`src/rtl/adda_pkg.sv`:
```
// rtl/adda_pkg.sv - shared ADC/FIFO constants, capture FSM states and log2 helper
package adda_pkg;

  // Native ADC sample width; also the write-data width of the capture FIFO.
  localparam int ADDA_DATA_WIDTH = 14;

  typedef enum logic [1:0] {
    ST_IDLE    = 2'd0,
    ST_CAPTURE = 2'd1,
    ST_DONE    = 2'd2
  } capt_state_e;

  // log2 of a power-of-two decimation factor; a bounded loop keeps it usable
  // as a constant function for any factor up to 2**31.
  function automatic int log2_pow2(input int n);
    int r;
    r = 0;
    for (int i = 0; i < 31; i++) begin
      if ((1 << i) < n) r = i + 1;
    end
    return r;
  endfunction

endpackage

```
`src/rtl/decim_accum.sv`:
```
// rtl/decim_accum.sv - DECIM-sample accumulator with group-complete strobe
module decim_accum
  import adda_pkg::*;
#(
  parameter int DATA_WIDTH = ADDA_DATA_WIDTH,
  parameter int DECIM      = 4,
  localparam int LOG2_DECIM = log2_pow2(DECIM),
  localparam int ACC_W      = DATA_WIDTH + LOG2_DECIM
) (
  input  logic                  clk_a,
  input  logic                  rst,
  input  logic                  clr_i,
  input  logic                  smp_vld_i,
  input  logic [DATA_WIDTH-1:0] smp_data_i,
  output logic [ACC_W-1:0]      grp_sum_o,
  output logic                  grp_vld_o
);

  // A 1-bit counter is kept for DECIM=1 so the vector never collapses to zero width.
  localparam int CNT_W = (LOG2_DECIM > 0) ? LOG2_DECIM : 1;

  logic [CNT_W-1:0] cnt_q, cnt_d;
  logic [ACC_W-1:0] acc_q, acc_d;
  logic [ACC_W-1:0] sum_q, sum_d;
  logic             grp_vld_q, grp_vld_d;
  logic [ACC_W-1:0] acc_next;
  logic             last_smp;

  assign acc_next = acc_q + ACC_W'(smp_data_i);
  assign last_smp = (cnt_q == CNT_W'(DECIM - 1));

  // Accumulate valid samples; the DECIMth sample closes the group and restarts the sum.
  always_comb begin
    acc_d     = acc_q;
    cnt_d     = cnt_q;
    sum_d     = sum_q;
    grp_vld_d = 1'b0;
    if (clr_i) begin
      acc_d = '0;
      cnt_d = '0;
    end else if (smp_vld_i) begin
      if (last_smp) begin
        sum_d     = acc_next;
        grp_vld_d = 1'b1;
        acc_d     = '0;
        cnt_d     = '0;
      end else begin
        acc_d = acc_next;
        cnt_d = cnt_q + CNT_W'(1);
      end
    end
  end

  // Accumulator, sample counter and group result registers.
  always_ff @(posedge clk_a) begin
    if (rst) begin
      acc_q     <= '0;
      cnt_q     <= '0;
      sum_q     <= '0;
      grp_vld_q <= 1'b0;
    end else begin
      acc_q     <= acc_d;
      cnt_q     <= cnt_d;
      sum_q     <= sum_d;
      grp_vld_q <= grp_vld_d;
    end
  end

  assign grp_sum_o = sum_q;
  assign grp_vld_o = grp_vld_q;

endmodule

```
`src/rtl/adc_sample_writer.sv`:
```
// rtl/adc_sample_writer.sv - decimating ADC capture into a FIFO with back-pressure drop count
module adc_sample_writer
  import adda_pkg::*;
#(
  parameter int DATA_WIDTH = ADDA_DATA_WIDTH,
  parameter int DECIM      = 4,
  parameter int FRAME_LEN  = 64
) (
  input  logic                  clk_a,
  input  logic                  rst,
  input  logic [DATA_WIDTH-1:0] adc_data,
  input  logic                  adc_otr,
  input  logic                  start,
  input  logic                  stop,
  input  logic                  fifo_full,
  input  logic                  fifo_almst_full,
  output logic                  wr_en,
  output logic [DATA_WIDTH-1:0] wr_data,
  output logic                  busy,
  output logic                  done,
  output logic [15:0]           drop_cnt,
  output logic                  ovr_flag
);

  localparam int LOG2_DECIM = log2_pow2(DECIM);
  localparam int ACC_W      = DATA_WIDTH + LOG2_DECIM;

  capt_state_e           state_q, state_d;
  logic [DATA_WIDTH-1:0] adc_q;
  logic                  smp_vld_q;
  logic [15:0]           grp_cnt_q, grp_cnt_d;
  logic                  wr_en_q, wr_en_d;
  logic [DATA_WIDTH-1:0] wr_data_q, wr_data_d;
  logic [15:0]           drop_cnt_q, drop_cnt_d;
  logic                  ovr_q, ovr_d;

  logic [ACC_W-1:0]      grp_sum;
  logic                  grp_vld;
  logic                  accum_clr;
  logic                  grp_ok;
  logic                  grp_last;
  logic                  back_pressure;
  logic                  start_acc;

  // Outside CAPTURE, or on an abort, any partial group is thrown away. A group whose
  // strobe is already up at the abort edge is still written, so done never leads it.
  assign accum_clr     = (state_q != ST_CAPTURE) || stop;
  assign grp_ok        = grp_vld && (state_q == ST_CAPTURE);
  assign grp_last      = grp_ok && (grp_cnt_q == 16'(FRAME_LEN - 1));
  assign back_pressure = fifo_full || fifo_almst_full;
  assign start_acc     = (state_q == ST_IDLE) && start;

  // Input register; a sample belongs to the frame if it was registered in CAPTURE.
  always_ff @(posedge clk_a) begin
    if (rst) begin
      adc_q     <= '0;
      smp_vld_q <= 1'b0;
    end else begin
      adc_q     <= adc_data;
      smp_vld_q <= (state_q == ST_CAPTURE);
    end
  end

  decim_accum #(
    .DATA_WIDTH (DATA_WIDTH),
    .DECIM      (DECIM)
  ) u_accum (
    .clk_a      (clk_a),
    .rst        (rst),
    .clr_i      (accum_clr),
    .smp_vld_i  (smp_vld_q),
    .smp_data_i (adc_q),
    .grp_sum_o  (grp_sum),
    .grp_vld_o  (grp_vld)
  );

  // Capture FSM next state: frame ends on abort or when the last group lands.
  always_comb begin
    state_d = state_q;
    case (state_q)
      ST_IDLE:    if (start) state_d = ST_CAPTURE;
      ST_CAPTURE: if (stop || grp_last) state_d = ST_DONE;
      ST_DONE:    state_d = ST_IDLE;
      default:    state_d = ST_IDLE;
    endcase
  end

  // Per-group write/drop decision, frame group count and sticky out-of-range flag.
  always_comb begin
    grp_cnt_d  = grp_cnt_q;
    wr_en_d    = 1'b0;
    wr_data_d  = wr_data_q;
    drop_cnt_d = drop_cnt_q;
    ovr_d      = ovr_q;
    if (start_acc) begin
      grp_cnt_d  = '0;
      drop_cnt_d = '0;
      ovr_d      = 1'b0;
    end
    if ((state_q == ST_CAPTURE) && adc_otr) begin
      ovr_d = 1'b1;
    end
    if (grp_ok) begin
      // Dropped groups still advance the frame: the frame is a fixed time window.
      grp_cnt_d = grp_cnt_q + 16'd1;
      if (!back_pressure) begin
        wr_en_d   = 1'b1;
        wr_data_d = DATA_WIDTH'(grp_sum >> LOG2_DECIM);
      end else if (drop_cnt_q != 16'hFFFF) begin
        drop_cnt_d = drop_cnt_q + 16'd1;
      end
    end
  end

  // State and output registers; reset wins over every other input.
  always_ff @(posedge clk_a) begin
    if (rst) begin
      state_q    <= ST_IDLE;
      grp_cnt_q  <= '0;
      wr_en_q    <= 1'b0;
      wr_data_q  <= '0;
      drop_cnt_q <= '0;
      ovr_q      <= 1'b0;
    end else begin
      state_q    <= state_d;
      grp_cnt_q  <= grp_cnt_d;
      wr_en_q    <= wr_en_d;
      wr_data_q  <= wr_data_d;
      drop_cnt_q <= drop_cnt_d;
      ovr_q      <= ovr_d;
    end
  end

  assign wr_en    = wr_en_q;
  assign wr_data  = wr_data_q;
  assign busy     = (state_q == ST_CAPTURE);
  assign done     = (state_q == ST_DONE);
  assign drop_cnt = drop_cnt_q;
  assign ovr_flag = ovr_q;

endmodule

```
`config.mk`:
```
export PLATFORM = ihp-sg13g2
export DESIGN_NAME = adc_sample_writer
export DESIGN_NICKNAME = d
export VERILOG_FILES = /design/src/rtl/adda_pkg.sv /design/src/rtl/decim_accum.sv /design/src/rtl/adc_sample_writer.sv
export SDC_FILE = /design/constraint.sdc
export NUM_CORES = 1
export LEC_CHECK = 0
export ABC_AREA = 1
export BUFFER_PORTS_ARGS = -buffer_cell sg13g2_buf_4
export CELL_PAD_IN_SITES_DETAIL_PLACEMENT = 0
export CELL_PAD_IN_SITES_GLOBAL_PLACEMENT = 2
export CORE_ASPECT_RATIO = 1.2
export CORE_MARGIN = 24
export CORE_UTILIZATION = 30
export CTS_BUF_LIST = sg13g2_buf_4 sg13g2_buf_8 sg13g2_buf_16
export DETAILED_ROUTE_END_ITERATION = 6
export PLACE_DENSITY = 0.74
export SETUP_SLACK_MARGIN = 0.1
export SLEW_MARGIN = 20
export SYNTH_ARGS = -nofsm -noshare
export SYNTH_HDL_FRONTEND = slang
export SYNTH_HIERARCHICAL = 1
export SYNTH_SLANG_ARGS = --single-unit
```
`constraint.sdc`:
```
create_clock -name clk_a -period 1.55 [get_ports clk_a]
set_input_delay 0.2325 -clock clk_a [delete_from_list [all_inputs] [get_ports clk_a]]
set_output_delay 0.2325 -clock clk_a [all_outputs]
set_load 0.05 [all_outputs]
```
==> key figures, run 1 <==
Status
  • Status: complete, but fails checks
  • Violated checks: max-fanout violations, negative setup slack

Clock tree
  • Clock Latency Late Sink: 0.30 ns
  • Hold_buf cts: 0
  • Max clock buf depth: 2
  • CTS tree: built
  • CTS H-tree depth: 4
  • CTS Root Buffer Type: buf_8
  • Total CTS buffers: 17
  • Clock transition at path regs: 0.03 ns
  • Clock sinks: 98

Critical path
  • Worst setup SP type: flip-flop
  • Crit path buf inv count: 15
  • Crit path max-delay family: buffers and inverters
  • Crit path DAT: 1.82 ns
  • CP Max Fanout: 2
  • CP required: 1.73 ns
  • Slowest cell delay on critical path: 0.19 ns
  • CP Class: reg2reg
  • Crit path cell chain: nand2_2, o21ai_1, buf_1, buf_1, buf_1, buf_1, buf_1, buf_1, buf_1, buf_1, buf_1, buf_1, buf_1, buf_1, buf_1, xor2_1, buf_2, inv_2, a21oi_2
  • Top cell by count, worst path: buf_1
  • Critical Path End Type: flip-flop
  • Slowest stage cell, crit path: dfrbpq_2

Timing
  • Worst slew pin tran: 0.227 ns
  • Setup violations, final: 3
  • Final Cycle Share: 1.06
  • Final WS setup: -0.0931 ns
  • Fin Setup TNS: -0.179 ns
  • Max-fanout violation count: 1
  • Post-route clock skew: 0.00469 ns
  • Worst relative slew slack: 0.909
  • Pins over their slew limit: 0
  • Period minus WS final: 1.64 ns
  • RSZ-0062 raised after global routing: yes
  • Fin. Hold Viols: 0
  • Max Clk Rate: 609 MHz

GRT
  • Largest net degree at the start of global routing: 17
  • Initial antenna violation count: 0
  • Total global-route track usage: 0.0483
  • First-pass GRT wire length: 27.7 mm
  • Vias in the first global route: 4435
  • Grt ovf: 0

Yosys
  • Mapped Area: 0.00913 sq mm
  • Syn_area_per_cell: 15.2 sq um
  • Gate count of the mapped netlist: 600
  • Yosys warns: 4

Layout
  • Share of layout cells above drive strength 1: 0.199
  • ANT cells: 0
  • Design area: 0.0123 sq mm
  • Area Growth Syn to Fin: 34.2%
  • Fin nets: 875

Floorplan
  • Die footprint: 0.0496 sq mm
  • Die Span Y: 239 um
  • Core area: 0.0294 sq mm
  • Initial Utilization: 0.310
  • Ports: 55
  • Die Wd: 207 um
  • Standard-cell rows: 49
  • Tapcells: 0

Power
  • Pwr dens: 492 mW/mm^2
  • Maximum vdd drop: 20.3 mV
  • Leak: 1130 nW

Detailed routing
  • DR pass1 iterations: 4
  • DR WL/cell: 19.9 um
  • Total wire length: 17.3 mm
  • DR vias: 4306
  • DRC: 0
  • Routed Antenna Nets: 0
  • DR vias/cell: 4.97
  • Drt first-iter violations: 161

Placement
  • Placed inst area: 0.0109 sq mm
  • Final HPWL DP: 13.2 mm
  • Port Buffers: 54
  • RD Place Congestion: 0.476

Run
  • Maxcap violations: 0

Min path
  • Min-Delay Path Class: in2reg
-- flip-flops by register name, summed over array words and instances (netlist names) --
signal             flops
grp_cnt_q             16
u_accum/grp_sum_o     14
state_q                2
smp_vld_q              1
u_accum/cnt_q          2
u_accum/acc_q         16
drop_cnt              16
wr_en                  1
wr_data               14
ovr_flag               1
u_accum/grp_vld_o      1
adc_q                 14
-- worst reg2reg max path: stages, from the launching register on --
cell and delay [ns]:
dfrbpq_2 0.19, nand2_2 0.05, o21ai_1 0.11, buf_1 0.09, buf_1 0.07, buf_1 0.07
buf_1 0.06, buf_1 0.06, buf_1 0.06, buf_1 0.07, buf_1 0.06, buf_1 0.06
buf_1 0.06, buf_1 0.07, buf_1 0.06, buf_1 0.07, xor2_1 0.13, buf_2 0.11
inv_2 0.03, a21oi_2 0.05
-- path summary, 6_finish.rpt --
check	startpoint	end	slack [ns]	cells past startpoint
setup / recovery	u_accum/acc_q[0]	u_accum/grp_sum_o[2]	-0.09	19
hold / removal	adc_data[7]	adc_q[7]	0.08	2
setup reg to reg	u_accum/acc_q[0]	u_accum/grp_sum_o[2]	-0.09	19
hold reg to reg	wr_data[1]	wr_data[1]	0.29	2
-- routing by layer --
layer	vias up	track usage	routed length (um)
Metal5	-	0	0
Metal4	0	0	200
Metal3	43	0.0715	6930
Metal2	1817	0.127	10100
Metal1	2446	-	-
-- where the power goes --
part           switching, W  internal, W
clock network      0.000787      0.00157
registers        0.00000870      0.00345
logic              0.000132    0.0000763
-- stage by stage --
stage | util | instances | power (W) | setup WS (ns) | hold WS [ns]
after floorplan | - | 696 | 0.00361 | 0.0980 | 0.276
final | 0.416 | 866 | 0.00603 | -0.0931 | 0.0788
after global placement | 0.370 | 783 | 0.00369 | 0.0201 | 0.282
after global routing | 0.416 | 866 | 0.00622 | -0.258 | 0.0406
after CTS | 0.406 | 839 | 0.00609 | -0.0205 | 0.0528
after detailed placement | 0.370 | 783 | 0.00369 | -0.0230 | 0.285
-- layout make-up --
| cell class | instances | area, sq um |
|---|---|---|
| clock buffers | 17 | 749 |
| flip-flops and latches | 98 | 4820 |
| inverters | 73 | 406 |
| repair buffers | 161 | 1620 |
| clock inverters | 14 | 76.2 |
| fillers | 1878 | 17200 |
| tie cells | 98 | 711 |
| multi-input cells | 405 | 3870 |
-- timing repair --
item / 4_1_cts / 5_1_grt
endpoints found under the setup margin: 11 / 61
pin swaps: 6 / 18
setup buffers: 25 / 27
resized for setup: 13 / 34
-- cell usage in the layout (no fill, tap or decap), types with 8 or more instances in the layout --
cell / instances
a21oi_1: 64
a21oi_2: 23
buf_1: 92
buf_16: 16
buf_2: 11
buf_4: 57
dfrbpq_1: 88
dfrbpq_2: 10
inv_1: 82
nand2_1: 79
nand2_2: 30
nand2b_1: 9
nand3_1: 27
nor2_1: 39
nor2_2: 9
nor2b_1: 21
nor3_1: 9
o21ai_1: 41
tiehi: 98
xnor2_1: 8
xor2_1: 14
No activity file was read; power rests on OpenSTA's default activity.
==> inputs of run 2 (changes only) <==
--- a/config.mk
+++ b/config.mk
@@ -19,5 +19,4 @@
 export SLEW_MARGIN = 20
 export SYNTH_ARGS = -nofsm -noshare
 export SYNTH_HDL_FRONTEND = slang
-export SYNTH_HIERARCHICAL = 1
 export SYNTH_SLANG_ARGS = --single-unit
==> constraint.sdc (replaced) <==
create_clock -name clk_a -period 1.3 [get_ports clk_a]
set_input_delay 0.195 -clock clk_a [delete_from_list [all_inputs] [get_ports clk_a]]
set_output_delay 0.195 -clock clk_a [all_outputs]
set_load 0.05 [all_outputs]
==> run 2 against run 1 <==
Net effect:
- the run still ends with max-fanout violations, negative setup slack unresolved
- global-route usage increased by 0.38 points
- die area decreased by 0.61%
- clock skew decreased by 0.0016 ns
- synthesized cell count decreased by 1.5%
- critical path depth increased by 4
- core utilization increased by 4.2 points
==> key figures, run 2 <==
Status
  • Status: complete, but fails checks (unchanged)
  • Violated checks: max-fanout violations, negative setup slack (unchanged)

Critical path
  • Reg-to-Reg End: state_q[0] (was u_accum/grp_sum_o[2])
  • CP Max Fanout: 2 (unchanged)
  • Slowest cell delay on critical path: 0.19 ns (about the same)
  • Slowest stage cell, crit path: dfrbpq_1 (was dfrbpq_2)
  • Critical Path End Type: flip-flop (unchanged)
  • Top cell by count, worst path: buf_1 (unchanged)
  • Reg2Reg Depth: 23 (was 19)
  • Reg2reg start: grp_cnt_q[1] (was u_accum/acc_q[0])
  • CP required: 1.48 ns (was 1.73 ns)
  • CP Class: reg2reg (unchanged)
  • Crit path cell chain: nand2_2, nor2_2, inv_2, nor2_2, inv_2, nor2_2, inv_2, nor2_2, buf_1, buf_1, buf_1, buf_1, buf_1, buf_1, buf_1, buf_1, buf_1, buf_1, buf_1, buf_2, a21oi_2, inv_1, a21oi_1 (was nand2_2, o21ai_1, buf_1, buf_1, buf_1, buf_1, buf_1, buf_1, buf_1, buf_1, buf_1, buf_1, buf_1, buf_1, buf_1, xor2_1, buf_2, inv_2, a21oi_2)
  • R2R setup slack: -0.56 ns (was -0.09 ns)
  • Crit path DAT: 2.04 ns (was 1.82 ns)
  • Worst setup SP type: flip-flop (unchanged)

Yosys
  • Post-synthesis sequential area ratio: 0.530
  • Syn_area_per_cell: 15.3 sq um (was 15.2 sq um)
  • Gate count of the mapped netlist: 591 (was 600)
  • Yosys warns: 1 (was 4)
  • FF+latch count, synth: 98
  • Dominant synthesized flop cell: dfrbpq_1
  • Mapped Area: 0.00906 sq mm (was 0.00913 sq mm)
  • Main area contributors after synthesis: dfrbpq_1 53%, a21oi_1 8.4%, nand2_1 8.3%
  • Post-synth top cells: 104 x nand2_1, 98 x dfrbpq_1, 84 x a21oi_1
  • Largest area contributor in the netlist: dfrbpq_1
  • Most common cell in the synthesized netlist: nand2_1
  • Share of the synthesized area in the top cell type: 0.530
  • Netlist cell types: 30

Placement
  • Port Buffers: 54 (unchanged)
  • Final HPWL DP: 13.0 mm (was 13.2 mm)
  • Placed inst area: 0.0114 sq mm (was 0.0109 sq mm)
  • RD Place Congestion: 0.504 (was 0.476)
  • Pre-CTS setup slack: -0.262 ns (was -0.0230 ns)

Timing
  • Final Cycle Share: 1.43 (was 1.06)
  • Worst relative slew slack: 0.905 (was 0.909)
  • Worst slew pin tran: 0.237 ns (was 0.227 ns)
  • Fin. Hold Viols: 0 (unchanged)
  • Max-fanout violation count: 1 (unchanged)
  • Period minus WS final: 1.86 ns (was 1.64 ns)
  • Pins over their slew limit: 0 (unchanged)
  • RSZ-0062 raised after global routing: yes (unchanged)
  • Setup violations, final: 48 (was 3)
  • Max Clk Rate: 538 MHz (was 609 MHz)
  • Post-route clock skew: 0.00313 ns (was 0.00469 ns)
  • Final WS setup: -0.560 ns (was -0.0931 ns)

Floorplan
  • Initial Utilization: 0.309 (was 0.310)
  • Die footprint: 0.0493 sq mm (was 0.0496 sq mm)
  • Standard-cell rows: 49 (unchanged)
  • Die Span Y: 238 um (was 239 um)
  • Ports: 55 (unchanged)
  • Tapcells: 0 (unchanged)
  • Die Wd: 207 um (about the same)
  • Core area: 0.0293 sq mm (was 0.0294 sq mm)

Clock tree
  • CTS H-tree depth: 4 (unchanged)
  • Hold_buf cts: 0 (unchanged)
  • Max clock buf depth: 2 (unchanged)
  • Clock sinks: 98 (unchanged)
  • CTS tree: built (unchanged)
  • CTS Root Buffer Type: buf_8 (unchanged)
  • Total CTS buffers: 17 (unchanged)
  • Clock Latency Late Sink: 0.30 ns (about the same)
  • Clock transition at path regs: 0.03 ns (about the same)

Layout
  • Share of layout cells above drive strength 1: 0.262 (was 0.199)
  • Area Growth Syn to Fin: 48.5% (was 34.2%)
  • Leading cell type in the layout, fill and taps excluded: buf_1 (was tiehi)
  • Fin nets: 987 (was 875)
  • ANT cells: 0 (unchanged)
  • Design area: 0.0135 sq mm (was 0.0123 sq mm)
  • Most frequent cells in the layout: 176 x buf_1, 98 x tiehi, 90 x dfrbpq_1 (was 98 x tiehi, 92 x buf_1, 88 x dfrbpq_1)
  • Final Util: 0.459 (was 0.416)

Detailed routing
  • DR WL/cell: 19.3 um (was 19.9 um)
  • DR pass1 iterations: 7 (was 4)
  • Drt first-iter violations: 185 (was 161)
  • DR vias/cell: 4.89 (was 4.97)
  • DR vias: 4782 (was 4306)
  • DRC: 0 (unchanged)
  • Routed Antenna Nets: 0 (unchanged)
  • Total wire length: 18.9 mm (was 17.3 mm)

Min path
  • Min-Delay Endpoint: adc_q[8] (was adc_q[7])
  • Worst hold start: adc_data[8] (was adc_data[7])
  • Hold path cells: 2 (unchanged)
  • Min-Delay Path Class: in2reg (unchanged)

GRT
  • Initial antenna violation count: 0 (unchanged)
  • First-pass GRT wire length: 29.3 mm (was 27.7 mm)
  • Total global-route track usage: 0.0521 (was 0.0483)
  • Vias in the first global route: 4720 (was 4435)
  • Largest net degree at the start of global routing: 17 (unchanged)
  • Grt ovf: 0 (unchanged)

Power
  • Maximum vdd drop: 19.7 mV (was 20.3 mV)
  • Pwr dens: 536 mW/mm^2 (was 492 mW/mm^2)
  • Leak: 1070 nW (was 1130 nW)
  • Overall power: 0.00721 W (was 0.00603 W)

Run
  • Maxcap violations: 0 (unchanged)
==> run 2: repair_timing <==
| item | CTS | global route |
|---|---|---|
| setup buffers | 94 | 15 |
| pin swaps | 12 | 37 |
| gates resized for setup | 26 | 66 |
| setup endpoints to repair | 42 | 67 |
==> run 2: cell families after synthesis <==
logic type | after synthesis | share of synthesized area
AOI/OAI and AO/OA | 138 | 0.146
xor gates and xnor gates | 17 | 0.0272
buffers and inverters | 105 | 0.0719
DFF | 98 | 0.530
other | 1 | 0.000801
and+or+nand+nor | 232 | 0.224
==> run 2: power by group <==
part           switching [W]  internal (W)  total (W)
Clock               0.000956       0.00188    0.00283
Sequential         0.0000105       0.00411    0.00412
Combinational       0.000157     0.0000986   0.000255
Total                0.00112       0.00609    0.00721
==> run 2: area by class of cell <==
type,count,area [sq um]
Clock buffer,17,749
Sequential cell,98,4820
Clock inverter,14,76.2
Multi-Input combinational cell,387,3870
Fill cell,1805,15900
Tie cell,98,711
Timing Repair Buffer,282,2750
Inverter,82,479
==> run 2: through the flow <==
stage / cells / setup TNS (ns) / hold slack, ns
2_1_floorplan: 688 / -7.18 / 0.258
3_3_place_gp: 838 / -5.73 / 0.284
3_5_place_dp: 838 / -6.71 / 0.283
4_1_cts: 963 / -8.27 / 0.0187
5_1_grt: 978 / -19.52 / 0.00880
6_report: 978 / -12.67 / 0.0410
==> run 2: critical path: cells and delay by family, from the launching register on <==
| family | cells | cell delay, ns |
|---|---|---|
| DFF | 1 | 0.19 |
| and+or+nand+nor | 5 | 0.38 |
| AOI/OAI and AO/OA | 2 | 0.11 |
| buffers and inverters | 16 | 1.04 |
==> run 2: per-layer routing <==
metal | wire, um | share of wire | global-route usage | vias to the layer above
Metal5 | 0 | 0 | 0 | -
Metal1 | - | - | - | 2648
Metal3 | 6680 | 0.35 | 0.0701 | 126
Metal2 | 11400 | 0.60 | 0.143 | 2008
Metal4 | 818 | 0.043 | 0.00255 | 0
==> run 2: worst max-delay path by stage <==
stage / cells after the start / from / slack (ns) / to
4_1_cts: 25 / grp_cnt_q[1] / -0.26 / grp_cnt_q[15]
6_report: 23 / grp_cnt_q[1] / -0.56 / state_q[0]
3_3_place_gp: 25 / grp_cnt_q[0] / -0.23 / grp_cnt_q[15]
5_1_grt: 23 / grp_cnt_q[1] / -0.65 / state_q[0]
2_1_floorplan: 17 / drop_cnt[1] / -0.41 / drop_cnt[9]
3_5_place_dp: 25 / grp_cnt_q[1] / -0.26 / grp_cnt_q[15]
